**src/rtl/c2h_stream_arbiter.sv**
```systemverilog
// rtl/c2h_stream_arbiter.sv - round-robin packet arbiter of two AXI-Stream sources onto one C2H channel
`timescale 1ns/1ps
module c2h_stream_arbiter #(
  parameter int DATA_W        = 256,
  parameter int MAX_PKT_BEATS = 1024,
  parameter int CNT_W         = 16
) (
  input  logic                clk,
  input  logic                rst_n,
  input  logic [DATA_W-1:0]   s0_tdata,
  input  logic [DATA_W/8-1:0] s0_tkeep,
  input  logic                s0_tlast,
  input  logic                s0_tvalid,
  output logic                s0_tready,
  input  logic [DATA_W-1:0]   s1_tdata,
  input  logic [DATA_W/8-1:0] s1_tkeep,
  input  logic                s1_tlast,
  input  logic                s1_tvalid,
  output logic                s1_tready,
  output logic [DATA_W-1:0]   m_tdata,
  output logic [DATA_W/8-1:0] m_tkeep,
  output logic                m_tlast,
  output logic                m_tvalid,
  input  logic                m_tready,
  output logic [CNT_W-1:0]    pkt_cnt0,
  output logic [CNT_W-1:0]    pkt_cnt1,
  output logic                oversize_err,
  input  logic                err_clr
);

  localparam int KEEP_W = DATA_W / 8;
  localparam int ENT_W  = DATA_W + KEEP_W + 1;
  localparam int BC_W   = $clog2(MAX_PKT_BEATS) + 1;

  typedef enum logic [1:0] {ST_IDLE, ST_GNT0, ST_GNT1} state_t;

  state_t              r_state;
  state_t              w_next_state;
  logic                r_last_grant;
  logic                r_s0_tready;
  logic                r_s1_tready;
  logic [1:0]          r_count;
  logic [1:0]          w_next_count;
  logic                r_m_tvalid;
  logic [ENT_W-1:0]    r_ent0;
  logic [ENT_W-1:0]    r_ent1;
  logic [ENT_W-1:0]    w_in_ent;
  logic [BC_W-1:0]     r_beat_cnt;
  logic [CNT_W-1:0]    r_pkt_cnt0;
  logic [CNT_W-1:0]    r_pkt_cnt1;
  logic                r_oversize;
  logic                w_acc0;
  logic                w_acc1;
  logic                w_acc;
  logic                w_in_last;
  logic                w_pop;
  logic                w_pkt_idle;
  logic                w_ovf_set;

  // tready is only ever high on the granted source, so the accept strobes are exclusive
  assign w_acc0       = s0_tvalid & r_s0_tready;
  assign w_acc1       = s1_tvalid & r_s1_tready;
  assign w_acc        = w_acc0 | w_acc1;
  assign w_in_last    = w_acc1 ? s1_tlast : s0_tlast;
  assign w_in_ent     = w_acc1 ? {s1_tdata, s1_tkeep, s1_tlast} : {s0_tdata, s0_tkeep, s0_tlast};
  assign w_pop        = r_m_tvalid & m_tready;
  assign w_next_count = r_count + {1'b0, w_acc} - {1'b0, w_pop};
  assign w_pkt_idle   = (r_beat_cnt == '0);
  assign w_ovf_set    = w_acc & (r_beat_cnt == BC_W'(MAX_PKT_BEATS));

  // Next grant: round-robin at packet ends; a granted source that sits idle between
  // packets yields to a waiting peer, but a mid-packet tvalid drop keeps the grant.
  always_comb begin
    w_next_state = r_state;
    case (r_state)
      ST_IDLE: begin
        if (s0_tvalid && s1_tvalid) w_next_state = r_last_grant ? ST_GNT0 : ST_GNT1;
        else if (s0_tvalid)         w_next_state = ST_GNT0;
        else if (s1_tvalid)         w_next_state = ST_GNT1;
      end
      ST_GNT0: begin
        if (w_acc0 && s0_tlast)
          w_next_state = s1_tvalid ? ST_GNT1 : (s0_tvalid ? ST_GNT0 : ST_IDLE);
        else if (w_pkt_idle && !s0_tvalid && s1_tvalid)
          w_next_state = ST_GNT1;
      end
      ST_GNT1: begin
        if (w_acc1 && s1_tlast)
          w_next_state = s0_tvalid ? ST_GNT0 : (s1_tvalid ? ST_GNT1 : ST_IDLE);
        else if (w_pkt_idle && !s1_tvalid && s0_tvalid)
          w_next_state = ST_GNT0;
      end
      default: w_next_state = ST_IDLE;
    endcase
  end

  // Grant state, last-granted source and registered source readies
  always_ff @(posedge clk or negedge rst_n) begin
    if (!rst_n) begin
      r_state      <= ST_IDLE;
      r_last_grant <= 1'b1;
      r_s0_tready  <= 1'b0;
      r_s1_tready  <= 1'b0;
    end else begin
      r_state     <= w_next_state;
      r_s0_tready <= (w_next_state == ST_GNT0) && (w_next_count < 2'd2);
      r_s1_tready <= (w_next_state == ST_GNT1) && (w_next_count < 2'd2);
      if (w_acc0 && s0_tlast)      r_last_grant <= 1'b0;
      else if (w_acc1 && s1_tlast) r_last_grant <= 1'b1;
    end
  end

  // Two-entry skid FIFO; entry 0 drives m_* directly and only moves on a pop
  always_ff @(posedge clk or negedge rst_n) begin
    if (!rst_n) begin
      r_count    <= 2'd0;
      r_m_tvalid <= 1'b0;
      r_ent0     <= '0;
      r_ent1     <= '0;
    end else begin
      r_count    <= w_next_count;
      r_m_tvalid <= (w_next_count != 2'd0);
      if (w_pop) begin
        if (r_count == 2'd2) r_ent0 <= r_ent1;
        else if (w_acc)      r_ent0 <= w_in_ent;
      end else if (w_acc && r_count == 2'd0) begin
        r_ent0 <= w_in_ent;
      end
      if (w_acc && !w_pop && r_count == 2'd1) r_ent1 <= w_in_ent;
    end
  end

  // Beat count of the packet in flight, saturating at the limit so it cannot wrap
  always_ff @(posedge clk or negedge rst_n) begin
    if (!rst_n) begin
      r_beat_cnt <= '0;
    end else if (w_acc) begin
      if (w_in_last)                                    r_beat_cnt <= '0;
      else if (r_beat_cnt != BC_W'(MAX_PKT_BEATS))      r_beat_cnt <= r_beat_cnt + BC_W'(1);
    end
  end

  // Sticky oversize flag (clear wins) and wrapping per-source packet counters
  always_ff @(posedge clk or negedge rst_n) begin
    if (!rst_n) begin
      r_oversize <= 1'b0;
      r_pkt_cnt0 <= '0;
      r_pkt_cnt1 <= '0;
    end else begin
      if (err_clr)        r_oversize <= 1'b0;
      else if (w_ovf_set) r_oversize <= 1'b1;
      if (w_acc0 && s0_tlast) r_pkt_cnt0 <= r_pkt_cnt0 + CNT_W'(1);
      if (w_acc1 && s1_tlast) r_pkt_cnt1 <= r_pkt_cnt1 + CNT_W'(1);
    end
  end

  assign s0_tready    = r_s0_tready;
  assign s1_tready    = r_s1_tready;
  assign m_tvalid     = r_m_tvalid;
  assign m_tdata      = r_ent0[ENT_W-1:KEEP_W+1];
  assign m_tkeep      = r_ent0[KEEP_W:1];
  assign m_tlast      = r_ent0[0];
  assign pkt_cnt0     = r_pkt_cnt0;
  assign pkt_cnt1     = r_pkt_cnt1;
  assign oversize_err = r_oversize;

endmodule

```
**config.mk**
```make
export PLATFORM = ihp-sg13g2
export DESIGN_NAME = c2h_stream_arbiter
export DESIGN_NICKNAME = d
export VERILOG_FILES = /design/src/rtl/c2h_stream_arbiter.sv
export SDC_FILE = /design/constraint.sdc
export NUM_CORES = 1
export LEC_CHECK = 0
export BUFFER_PORTS_ARGS = -buffer_cell sg13g2_buf_4
export CORE_MARGIN = 24
export CORE_UTILIZATION = 35
export CTS_BUF_LIST = sg13g2_buf_4
export DETAILED_ROUTE_END_ITERATION = 8
export GPL_TIMING_DRIVEN = 0
export PLACE_DENSITY = 0.58
export SKIP_LAST_GASP = 1
export SYNTH_ARGS = -nofsm -noshare
export SYNTH_HDL_FRONTEND = slang
export SYNTH_SLANG_ARGS = --single-unit
```
**constraint.sdc**
```tcl
create_clock -name clk -period 2.3 [get_ports clk]
set_input_delay 0.23 -clock clk [delete_from_list [all_inputs] [get_ports clk]]
set_output_delay 0.23 -clock clk [all_outputs]
set_load 0.01 [all_outputs]
```
# [Word level (Yosys, flattened, before mapping)]
# Index checks and enable logic that the tools add are counted.
[word_totals] latchBits=0 input_bits=584 romBits=0 output_inout_bits=325 ff_bits=630 elab_cells=82 ramBits=0 memories=0
[op_classes] bitwise=5 n_reduce_logical=25 n_mul=0 n_eq_ne=9 add_sub_neg=5 n_lt_le_gt_ge=1 mux=25 div_mod_pow=0 n_shift=0
[op_table] op="$mux W289" count=5
[op_table] op="$add A16 B1 Y16 const B" count=2
[op_table] op="$mux W11" count=2
[op_table] op="$mux W2" count=11
[op_table] op="$logic_and A1 B1 Y1" count=12
[op_table] op="$add A11 B1 Y11 const B" count=1
[op_table] op="$eq A11 B11 Y1 const B" count=1
[op_table] op="$logic_not A11 Y1" count=1
[op_table] op="$ne A11 B11 Y1 const B" count=1
[op_table] op="$reduce_bool A2 Y1" count=5
[op_table] op="$eq A2 B1 Y1 const B" count=3
[op_table] op="$eq A2 B2 Y1 const B" count=3
[op_table] op="$mux W1" count=6
[op_table] op="$pmux W2 S3" count=1
[op_table] op="$and A1 B1 Y1" count=4
[op_table] op="$logic_not A2 Y1" count=2
[op_table] op="$reduce_and A2 Y1" count=2
[op_table] op="$logic_not A1 Y1" count=3
[op_table] op="$ne A3 B2 Y1 const B" count=1
[op_table] op="$add A2 B1 Y2" count=1
[op_table] op="$lt A2 B2 Y1 const B" count=1
[op_table] op="$sub A2 B1 Y2" count=1
[op_table] op="$or A1 B1 Y1" count=1

# [Longest topological paths before layout]
# Gate-level depths: netlist of the first run.
[logic_depth] depth_word=8 mapped_depth=11

# [Worst setup path after synthesis of the first run]
# Ideal clock, no wire load.
[synth_timing] path_kind="reg-to-reg" start="register r_s1_tready, in the netlist s1_tready" end="register r_ent0[0]" t_arrival_ns=1.140 setup_ns=0.122 slack_ns=1.038 path_stages_with_launch=12 n_path_buf=6 required_time_ns=2.178 path_cell_list="dfrbpq_1 buf_4 nand2_2 buf_8 nand2_2 buf_8 nor2_1 o21ai_1 buf_4 buf_8 buf_8 mux2_1"
[synth_via] elab_chain_cells=5
[synth_lines] element="start, declared" line="41" text="logic r_s1_tready;"
[synth_lines] element="start signal, assigned" line="107" text="r_s1_tready <= (w_next_state == ST_GNT1) && (w_next_count < 2'd2);"
[synth_lines] element="$and A1 B1 Y1 *" line="62" text="assign w_acc1 = s1_tvalid & r_s1_tready;"
[synth_lines] element="$mux W289 / $or A1 B1 Y1 (equally long branches)" line="65, 63"
[synth_lines] element="$mux W289 / $logic_and A1 B1 Y1 (equally long branches)" line="125, 126"
[synth_lines] element="$mux W289 / $reduce_bool A2 Y1 (equally long branches)"
[synth_lines] element="$mux W289 / $reduce_and A2 Y1 (equally long branches)"
[synth_lines] element="end signal, assigned" line="124" text="if (r_count == 2'd2) r_ent0 <= r_ent1;"
[synth_lines] element="end signal, assigned" line="125" text="else if (w_acc) r_ent0 <= w_in_ent;"
[synth_lines] element="end signal, assigned" line="127" text="r_ent0 <= w_in_ent;"
[synth_lines] element="end, declared" line="45" text="logic [ENT_W-1:0] r_ent0;"
# Every way passes the cells marked *; elsewhere a longest branch is shown, timed or not. The select of a mux whose other input is x is not followed.
# A chain may end at the register's enable or synchronous reset.

# [Worst setup path in the final report of the first run]
[layout_timing] start="input s1_tvalid" end="register r_ent0[271]"
[layout_via] elab_chain_cells=5
[layout_lines] element="start, declared" line="18" text="input logic s1_tvalid,"
[layout_lines] element="$and A1 B1 Y1 *" line="62"
[layout_lines] element="$mux W289 / $or A1 B1 Y1 (equally long branches)" line="65, 63"
[layout_lines] element="$mux W289 / $logic_and A1 B1 Y1 (equally long branches)" line="125, 126"
[layout_lines] element="$mux W289 / $reduce_bool A2 Y1 (equally long branches)"
[layout_lines] element="$mux W289 / $reduce_and A2 Y1 (equally long branches)"
# Marks and branches as above.

==> results of run 1 <==
==> timing repair <==
action                                 4_1_cts  5_1_grt
gates resized for setup                      2       15
setup endpoints to repair                   14      103
hold buffers                               638      100
endpoints found under the hold margin      410      100
==> power groups by stage <==
stage                     combinational [mW]  sequential, mW  clock, mW
final                                   16.3            23.7       5.82
after global routing                    17.3            24.0       6.39
after floorplan                         7.75            23.8          0
after detailed placement                14.9            23.8          0
after CTS                               16.3            23.7       5.86
after global placement                  14.3            23.9          0
==> Yosys cell counts <==
library cell     n  area (sq um)
a21o_1           3         38.10
a21oi_1          8         72.58
a22oi_1          4         43.39
and2_1           6         54.43
and3_1           4         50.80
and4_1           4         58.06
buf_1           15         108.9
buf_16           1         45.36
buf_2           71         644.1
buf_4           23         333.8
buf_8           51          1203
dfrbpq_1       630         30860
inv_1            3         16.33
mux2_1        1153         20920
nand2_1         31         225.0
nand2_2          2         21.77
nand2b_1         8         72.58
nand3_1         17         154.2
nand3b_1         2         25.40
nand4_1         10         108.9
nor2_1          18         130.6
nor2b_1          5         45.36
nor3_1           3         27.22
nor3_2           1         16.33
nor4_1           3         32.66
nor4_2           1         21.77
o21ai_1         19         172.4
or2_1            1         9.072
or3_1            1         12.70
xnor2_1         23         333.8
xor2_1          12         174.2
==> state kept, by name, indices dropped and copies added (netlist names) <==
name / flops
r_state: 2
s0_tready: 1
pkt_cnt0: 16
r_last_grant: 1
oversize_err: 1
s1_tready: 1
r_beat_cnt: 11
m_tvalid: 1
r_ent0: 289
r_count: 2
pkt_cnt1: 16
r_ent1: 289
==> final cells by class <==
cell class | count | area (sq um) | area share, %
Sequential cell | 630 | 30860 | 35.94
Inverter | 3 | 16.33 | 0.01902
Buffer | 161 | 2346 | 2.732
Timing Repair Buffer | 1880 | 26950 | 31.38
Clock buffer | 177 | 2569 | 2.992
Multi-Input combinational cell | 1339 | 22820 | 26.58
Clock inverter | 50 | 304.8 | 0.3550
==> final timing paths <==
check	start	endpoint	slack, ps
worst max register to register	s1_tready	r_ent0[271]	100
worst min register to register	pkt_cnt1[15]	pkt_cnt1[15]	290
worst min-delay path	s1_tdata[129]	r_ent0[162]	100
worst max-delay path	s1_tvalid	r_ent0[271]	70
max in group asynchronous	rst_n	r_ent1[135]	860
min in group asynchronous	rst_n	r_ent1[223]	480
==> cells by family after synthesis <==
family	synth area share, %
and+or+nand+nor	1.904
xor gates and xnor gates	0.9066
DFF	55.08
muxes	37.33
AOI/OAI and AO/OA	0.5826
buffers and inverters	4.196
==> stage by stage <==
step	instance area, sq um	cells	hold WS [ps]	setup TNS (ps)	setup slack, ps
6_report	85870	4240	102.7	0	66.79
5_1_grt	85870	4240	-12.12	-40.08	-12.98
4_1_cts	84130	4131	0.1189	0	0.9619
3_5_place_dp	70830	3266	280.1	-8890	-210.3
3_3_place_gp	69190	3039	276.6	-1223950	-2442
2_1_floorplan	56040	2133	282.2	0	1038
==> metal layers <==
layer,up-vias,track usage [%],part of all wire [%]
Metal5,-,0,0.0057
Metal1,12400,-,-
Metal4,2,0.2435,1.8
Metal2,12120,25.60,53
Metal3,366,17.97,46
==> worst max-delay path: stages <==
cell           delay [ps]
dlygate4sd3_1         410
buf_8                 100
buf_1                 140
nand2_2                60
buf_8                  80
buf_2                 180
buf_2                 230
buf_2                 150
buf_1                 240
mux2_1                220
dlygate4sd3_1         400
mux2_1                120
mux2_1                110
==> run metrics, run 1 <==
run status=complete, but fails checks; failing checks=fanout limit; later-pin clock latency in the skew report=600 ps; TritonCTS Buffers=165; Metal3 routed wirelength=80050 um; most common cell after layout, fill and taps aside=mux2_1; Post CTS Setup Buffer Count=0; # setup viols final=0; final net count=4764; part of the power in the clock network=12.7%; total leakage power=5482 nW; via total after detailed routing=24890; number of core rows=105; horizontal extent of the die=448.1 um; vias per inst=5.870; RePlAce Congestion=0.6308; highest attainable clock frequency=447.8 MHz; buffer levels on the longest clock path=4; final worst path period need=2233 ps; number of global-route vias before repair=27380; wire length of the first global-routing pass=241300 um; placed wire-length estimate after detailed placement=131800 um; CTS H-tree depth=5; number of buffer cells added on primary ports=906; flops & latches, synth=630; setup repair after global routing missed its margin=true; Worst setup SP type=primary input; top fanout value on the critical path=8; detailed-routing iteration count for the pre-antenna-repair pass=5; clock sink total=630; clock input transition at the sequential cells of the worst setup and hold paths=40 ps; I/O pin cnt=909; worst r2r path cells=11; number of failing hold endpoints at the final stage=0; share of synthesized area occupied by flip-flops and latches=55.08%; DIE HEIGHT=448.1 um; number of max-fanout violations in the final report=1; arrival time of the worst setup path=2700 ps; Initial Util=35.31%; Pwr Total=45.82 mW; Total Routing Usage GR=10.78%; number of antenna violations at the first check in global routing=1; Req. time, crit path=2760 ps; path type of the worst setup path=in2reg; Core Region=158700 sq um; Max rail drop VDD=16.68 mV; average routed wire per standard cell=41.45 um; Layout Utilization=54.11%; total inserted antenna cells=0; total standard cell area after synthesis=56040 sq um; most used cells in the layout excluding fill and tap cells=mux2_1 (1153), buf_4 (1109), dlygate4sd3_1 (738), dfrbpq_1 (630), buf_1 (237); Fin Clk Skew=33.63 ps; post-synthesis to final-layout area growth=53.23%; worst hold path class=in2reg; die area=200800 sq um; switching pwr=10.82 mW; CTS tree=done; transition time at the pin with the least slew margin=401.3 ps; num tapcells=0; Period Utilization, post-route=97.10%; Worst Setup End Kind=flop; combinational share of power=35.6%; number of pins exceeding their max-slew limit in the final report=0; clock root buffer master=buf_4; internal cell power=34.99 mW; largest net degree at the start of global routing=17; Reg power frac=51.7%; post-detailed-route DRC marker count=0; share of layout cells above drive strength 1=29.74%; Post-Syn Area per Cell=26.27 sq um; Detail Route Antenna Nets=0; length of routed Metal4 wiring=3206 um; Min-Delay Path Depth=4; fraction of power spent switching nets=23.62%; net count of the mapped netlist=2717; first-iteration detailed-routing DRC count=1098; Cell Pwr Density=533.6 nW/um^2; synthesized instance count=2133; FILL cells=7946; # Max-Cap Violations=0; Distinct cells, synth=31; total wire length=175800 um; relative max-transition margin=84.00%; wire length on Metal2=92490 um; remaining global-route overflow=0; total of warnings raised by yosys=1
(Power assumes the default switching activity.)
==> inputs of run 2 (changes only) <==
==> constraint.sdc (replaced) <==
create_clock -name clk -period 2.3 [get_ports clk]
set_input_delay 0.46 -clock clk [delete_from_list [all_inputs] [get_ports clk]]
set_output_delay 0.46 -clock clk [all_outputs]
set_load 0.01 [all_outputs]
==> run 2 against run 1 <==
Compared with the run above: the run still ends with fanout limit unresolved; total power decreased by 3.7%; design area decreased by 14%; register-to-register slack improved by 160 ps; clock power about the same; count of clock-buffer cells in the layout unchanged; non-clock buffer count decreased by 737; flip-flop and latch count unchanged; via count decreased by 14%; sequential power about the same; global-route usage decreased by 0.87 points; hold slack improved by 26 ps; critical path type is now reg2reg.
==> run metrics, run 2 (synthesized netlist as in run 1, its figures left out) <==
part of the power in the clock network=13.1% (+0.4 points); average routed wire per standard cell=45.20 um (+9.0%); fraction of power spent switching nets=23.59% (-0.030 points); die area=200800 sq um (unchanged); buffer levels on the longest clock path=4 (unchanged); final worst path period need=2040 ps (-193.1 ps); Metal3 routed wirelength=74140 um (-7.4%); Cell Pwr Density=598.2 nW/um^2 (+12%); failing checks=fanout limit; Period Utilization, post-route=88.70% (-8.4 points); number of antenna violations at the first check in global routing=1 (unchanged); relative max-transition margin=82.17% (-1.8 points); share of layout cells above drive strength 1=35.68% (+5.9 points); I/O pin cnt=909 (unchanged); worst hold path class=in2reg; Reg power frac=53.6% (+1.9 points); TritonCTS Buffers=165 (unchanged); number of global-route vias before repair=24420 (-11%); Worst Setup End Kind=flop; wire length of the first global-routing pass=219900 um (-8.9%); CTS H-tree depth=5 (unchanged); number of pins exceeding their max-slew limit in the final report=0 (unchanged); remaining global-route overflow=0 (unchanged); clock input transition at the sequential cells of the worst setup and hold paths=50 ps (about the same); FILL cells=8858 (+11%); detailed-routing iteration count for the pre-antenna-repair pass=4 (-1); internal cell power=33.73 mW (-3.6%); RePlAce Congestion=0.6308 (unchanged); number of core rows=105 (unchanged); number of buffer cells added on primary ports=906 (unchanged); combinational share of power=33.3% (-2.3 points); total wire length=158300 um (-9.9%); most common cell after layout, fill and taps aside=mux2_1; CTS tree=done; post-detailed-route DRC marker count=0 (unchanged); total inserted antenna cells=0 (unchanged); Core Region=158700 sq um (unchanged); total leakage power=5944 nW (+8.4%); later-pin clock latency in the skew report=600 ps (about the same); Initial Util=35.31% (unchanged); first-iteration detailed-routing DRC count=778 (-29%); Total Routing Usage GR=9.903% (-0.87 points); Max rail drop VDD=7.809 mV (-53%); top fanout value on the critical path=8 (unchanged); FF/Latch Area=30860 sq um (unchanged); num tapcells=0 (unchanged); Fin Clk Skew=35.93 ps (+2.297 ps); Layout Utilization=46.50% (-7.6 points); post-synthesis to final-layout area growth=31.69%; final net count=4027 (-15%); switching pwr=10.41 mW (-3.8%); horizontal extent of the die=448.1 um (unchanged); length of routed Metal4 wiring=1522 um (-53%); most used cells in the layout excluding fill and tap cells=mux2_1 (1153), buf_4 (1106), dfrbpq_1 (630), buf_1 (248), buf_2 (74); # Max-Cap Violations=0 (unchanged); via total after detailed routing=21310 (-14%); Worst setup SP type=flop; Pwr Total=44.15 mW (-3.7%); highest attainable clock frequency=490.2 MHz (+9.5%); vias per inst=6.082 (+3.6%); number of max-fanout violations in the final report=1 (unchanged); clock sink total=630 (unchanged); largest net degree at the start of global routing=17 (unchanged); Req. time, crit path=2750 ps (about the same); largest registers=r_ent0 x289, r_ent1 x289; transition time at the pin with the least slew margin=447.2 ps (+45.92 ps); placed wire-length estimate after detailed placement=131800 um (unchanged); setup repair after global routing missed its margin=false; path type of the worst setup path=reg2reg; number of failing hold endpoints at the final stage=0 (unchanged); run status=complete, but fails checks; wire length on Metal2=82550 um (-11%); clock root buffer master=buf_4; area occupied by multi-input gates=22820 sq um (unchanged); Detail Route Antenna Nets=0 (unchanged); DIE HEIGHT=448.1 um (unchanged); # setup viols final=0 (unchanged); arrival time of the worst setup path=2490 ps (-210 ps)
[run 2: cell count changes in the layout (fill, tap and decap cells not counted)]
| cell | change |
|---|---|
| buf_1 | +11 |
| buf_4 | -3 |
| dlygate4sd3_1 | -737 |
| buf_2 | -8 |
[run 2: power groups by stage]
stage / clock (mW) / combinational (mW) / sequential [mW]
finish: 5.79 / 14.7 / 23.7
global route: 6.38 / 15.7 / 24.0
CTS: 5.86 / 14.9 / 23.7
detailed placement: 0 / 14.9 / 23.8
global placement: 0 / 14.3 / 23.9
floorplan: 0 / 7.75 / 23.8
[run 2: final timing paths]
kind                              start      endpoint  slack, ps  depth (start not counted)
setup / recovery              s1_tready   r_ent0[189]        260                         14
hold / removal                 s1_tlast   pkt_cnt1[0]        130                          3
setup reg to reg              s1_tready   r_ent0[189]        260                         14
hold reg to reg            pkt_cnt1[15]  pkt_cnt1[15]        290                          1
max in group asynchronous         rst_n   r_ent1[135]        660                          7
min in group asynchronous         rst_n   r_ent1[223]        670                          3
[run 2: layer usage]
layer / part of all wire, % / global-route usage [%]
Metal3: 47 / 16.95
Metal2: 52 / 23.08
Metal5: 0.076 / 0
Metal4: 0.96 / 0.1176
[run 2: worst max-delay path, cell delays in order, from the launching register on]
cell,delay (ps)
dfrbpq_1,200
buf_4,110
nand2_2,60
buf_8,90
buf_2,160
nand2_2,70
buf_8,80
nor2_1,40
o21ai_1,90
buf_4,190
buf_8,110
buf_2,160
buf_8,120
buf_1,210
mux2_1,210
[run 2: per-stage QoR]
step | TNS, ps | std cells | setup slack, ps | area [sq um] | hold slack (ps)
finish | 0 | 3503 | 259.9 | 73800 | 128.5
global route | 0 | 3503 | 73.35 | 73800 | 29.78
CTS | 0 | 3494 | 101.6 | 73730 | 66.66
detailed placement | -70520 | 3266 | -440.3 | 70830 | 280.1
global placement | -1368850 | 3039 | -2672 | 69190 | 276.6
floorplan | 0 | 2133 | 823.9 | 56040 | 282.2
[run 2: area by class of cell]
cell class | instances | share of cell area, %
plain buffers | 161 | 3.164
clock buffers | 177 | 3.482
flip-flops and latches | 630 | 41.82
multi-input cells | 1339 | 30.93
clock inverters | 50 | 0.4131
repair buffers | 1143 | 20.17
inverters | 3 | 0.02213
[run 2: what timing repair did]
item,in CTS,in global routing
endpoints found under the setup margin,14,8
resized for setup,2,1
endpoints found under the hold margin,1,0
hold buffers,1,0
setup buffers,0,0
==> inputs of run 3 (changes only) <==
BUFFER_PORTS_ARGS = -buffer_cell sg13g2_buf_2   (was -buffer_cell sg13g2_buf_4)
GPL_TIMING_DRIVEN = not set   (was 0)
==> run 3 against run 2 <==
Compared with the run above: the run still ends with fanout limit unresolved; core utilization shrank 3.7 points; clock skew shrank 12 ps; sequential share of layout area grew 3.6 points; design area shrank 8.0%; non-clock buffer count shrank 46; cell count shrank 1.1%; hold slack gained 2.6 ps; routed wire length shrank 11%; first-iteration DRC count grew 3.3%; critical path depth shrank 5; sequential power is essentially flat; critical path type unchanged; largest cell class unchanged.
==> run metrics, run 3 (synthesized netlist as in run 1, its figures left out) <==
num tapcells=0 (unchanged); Worst Setup End Kind=flop; arrival time of the worst setup path=2210 ps (-280 ps); FILL cells=9234 (+4.2%); clock input transition at the sequential cells of the worst setup and hold paths=40 ps (about the same); post-synthesis to final-layout area growth=21.17%; count of hold-fix buffers inserted at cts=1 (unchanged); CTS tree=done; highest attainable clock frequency=568.5 MHz (+16%); DIE HEIGHT=448.1 um (unchanged); top routing layer used=Metal4; relative max-transition margin=86.98% (+4.8 points); remaining global-route overflow=0 (unchanged); transition time at the pin with the least slew margin=326.5 ps (-120.7 ps); Pwr Total=41.91 mW (-5.1%); Post CTS Setup Buffer Count=0 (unchanged); Total Routing Usage GR=8.816% (-1.1 points); Req. time, crit path=2750 ps (about the same); final net count=3980 (-1.2%); TritonCTS Buffers=164 (-0.61%); most common cell after layout, fill and taps aside=mux2_1; number of max-fanout violations in the final report=1 (unchanged); detailed-routing iteration count for the pre-antenna-repair pass=4 (unchanged); worst hold path class=in2reg; via total after detailed routing=20950 (-1.6%); most used cells in the layout excluding fill and tap cells=mux2_1 (1153), buf_2 (947), dfrbpq_1 (630), buf_1 (281), buf_4 (184); Core Region=158700 sq um (unchanged); reg-to-reg critical path startpoint=s1_tready; number of buffer cells added on primary ports=908 (+0.22%); RePlAce Congestion=0.6326 (+0.29%); length of routed Metal4 wiring=1093 um (-28%); total wire length=141700 um (-11%); # Max-Cap Violations=0 (unchanged); post-detailed-route DRC marker count=0 (unchanged); Metal3 routed wirelength=66930 um (-9.7%); wire length of the first global-routing pass=200000 um (-9.1%); buffer levels on the longest clock path=4 (unchanged); source of the critical timing path=s1_tready; CTS H-tree depth=5 (unchanged); Worst setup SP type=flop; later-pin clock latency in the skew report=590 ps (about the same); Period Utilization, post-route=76.48% (-12 points); final sum of negative setup slack=0 ps (unchanged); total inserted antenna cells=0 (unchanged); Max rail drop VDD=6.089 mV (-22%); I/O pin cnt=909 (unchanged); startpoint of the lowest-slack hold path=s1_tlast; largest net degree at the start of global routing=17 (unchanged); top fanout value on the critical path=8 (unchanged); Register-to-Register Setup Slack=540 ps (+280 ps); clock root buffer master=buf_4; number of antenna violations at the first check in global routing=0 (-1); number of core rows=105 (unchanged); # setup viols final=0 (unchanged); vias per inst=6.049 (-0.54%); placed wire-length estimate after detailed placement=117300 um (-11%); wire length on Metal2=73630 um (-11%); share of layout cells above drive strength 1=34.04% (-1.6 points); clock sink total=630 (unchanged); run status=complete, but fails checks; Fin Clk Skew=23.85 ps (-12.08 ps); worst r2r path cells=9 (-5); die area=200800 sq um (unchanged); Detail Route Antenna Nets=0 (unchanged); horizontal extent of the die=448.1 um (unchanged); count of instances resized after the clock tree is built=0 (-2); FF/Latch Area=30860 sq um (unchanged); Cell Pwr Density=617.2 nW/um^2 (+3.2%); Layout Utilization=42.79% (-3.7 points); Initial Util=35.31% (unchanged); average routed wire per standard cell=40.89 um (-9.5%); final worst path period need=1759 ps (-281.0 ps); critical register-to-register path endpoint=r_ent0[253]; number of global-route vias before repair=23680 (-3.0%); total leakage power=6156 nW (+3.6%); setup repair after global routing missed its margin=false; number of pins exceeding their max-slew limit in the final report=0 (unchanged); largest registers=r_ent0 x289, r_ent1 x289; Min-Delay Path Depth=3 (unchanged); area occupied by multi-input gates=22820 sq um (unchanged); failing checks=fanout limit; endpoint of the worst hold-timing path=pkt_cnt1[0]; number of failing hold endpoints at the final stage=0 (unchanged); path type of the worst setup path=reg2reg; first-iteration detailed-routing DRC count=804 (+3.3%)
[run 3: worst max-delay path by stage]
stage,end,slack (ps)
2_1_floorplan,r_ent0[0],820
4_1_cts,r_ent0[14],490
5_1_grt,r_ent0[253],360
6_report,r_ent0[253],540
3_5_place_dp,r_ent0[258],60
3_3_place_gp,r_ent0[98],230
[run 3: routing by layer]
metal | vias up | global-route usage [%]
Metal2 | 9980 | 20.44
Metal1 | 10840 | -
Metal5 | - | 0
Metal3 | 138 | 15.20
Metal4 | 0 | 0.07634
[run 3: layout make-up]
class	instances	area share, %
repair buffers	1258	16.59
clock buffers	177	3.784
clock inverters	57	0.5318
inverters	3	0.02405
flip-flops and latches	630	45.45
multi-input cells	1339	33.61
[run 3: stage by stage]
step                      instances  worst slack, ps  hold WS (ps)  instance area, sq um
after global placement         3226            227.2         270.4                 64930
after global routing           3464            361.9         34.09                 67900
after CTS                      3464            494.9         55.25                 67900
final                          3464            541.0         131.1                 67900
after detailed placement       3229            60.90         274.5                 64950
after floorplan                2133            823.9         282.2                 56040
[run 3: report_power, final]
part	internal, mW	total [mW]	switching (mW)
Sequential	21.9	23.7	1.83
Clock	2.92	5.83	2.90
Combinational	7.22	12.4	5.15
[run 3: worst max-delay path, stage by stage (launching register included)]
cell      delay (ps)
dfrbpq_1         260
nand2_2          110
nand2_2          110
nor2_1            70
o21ai_1          200
buf_8            160
buf_8             80
buf_1            170
buf_1            260
mux2_1           210
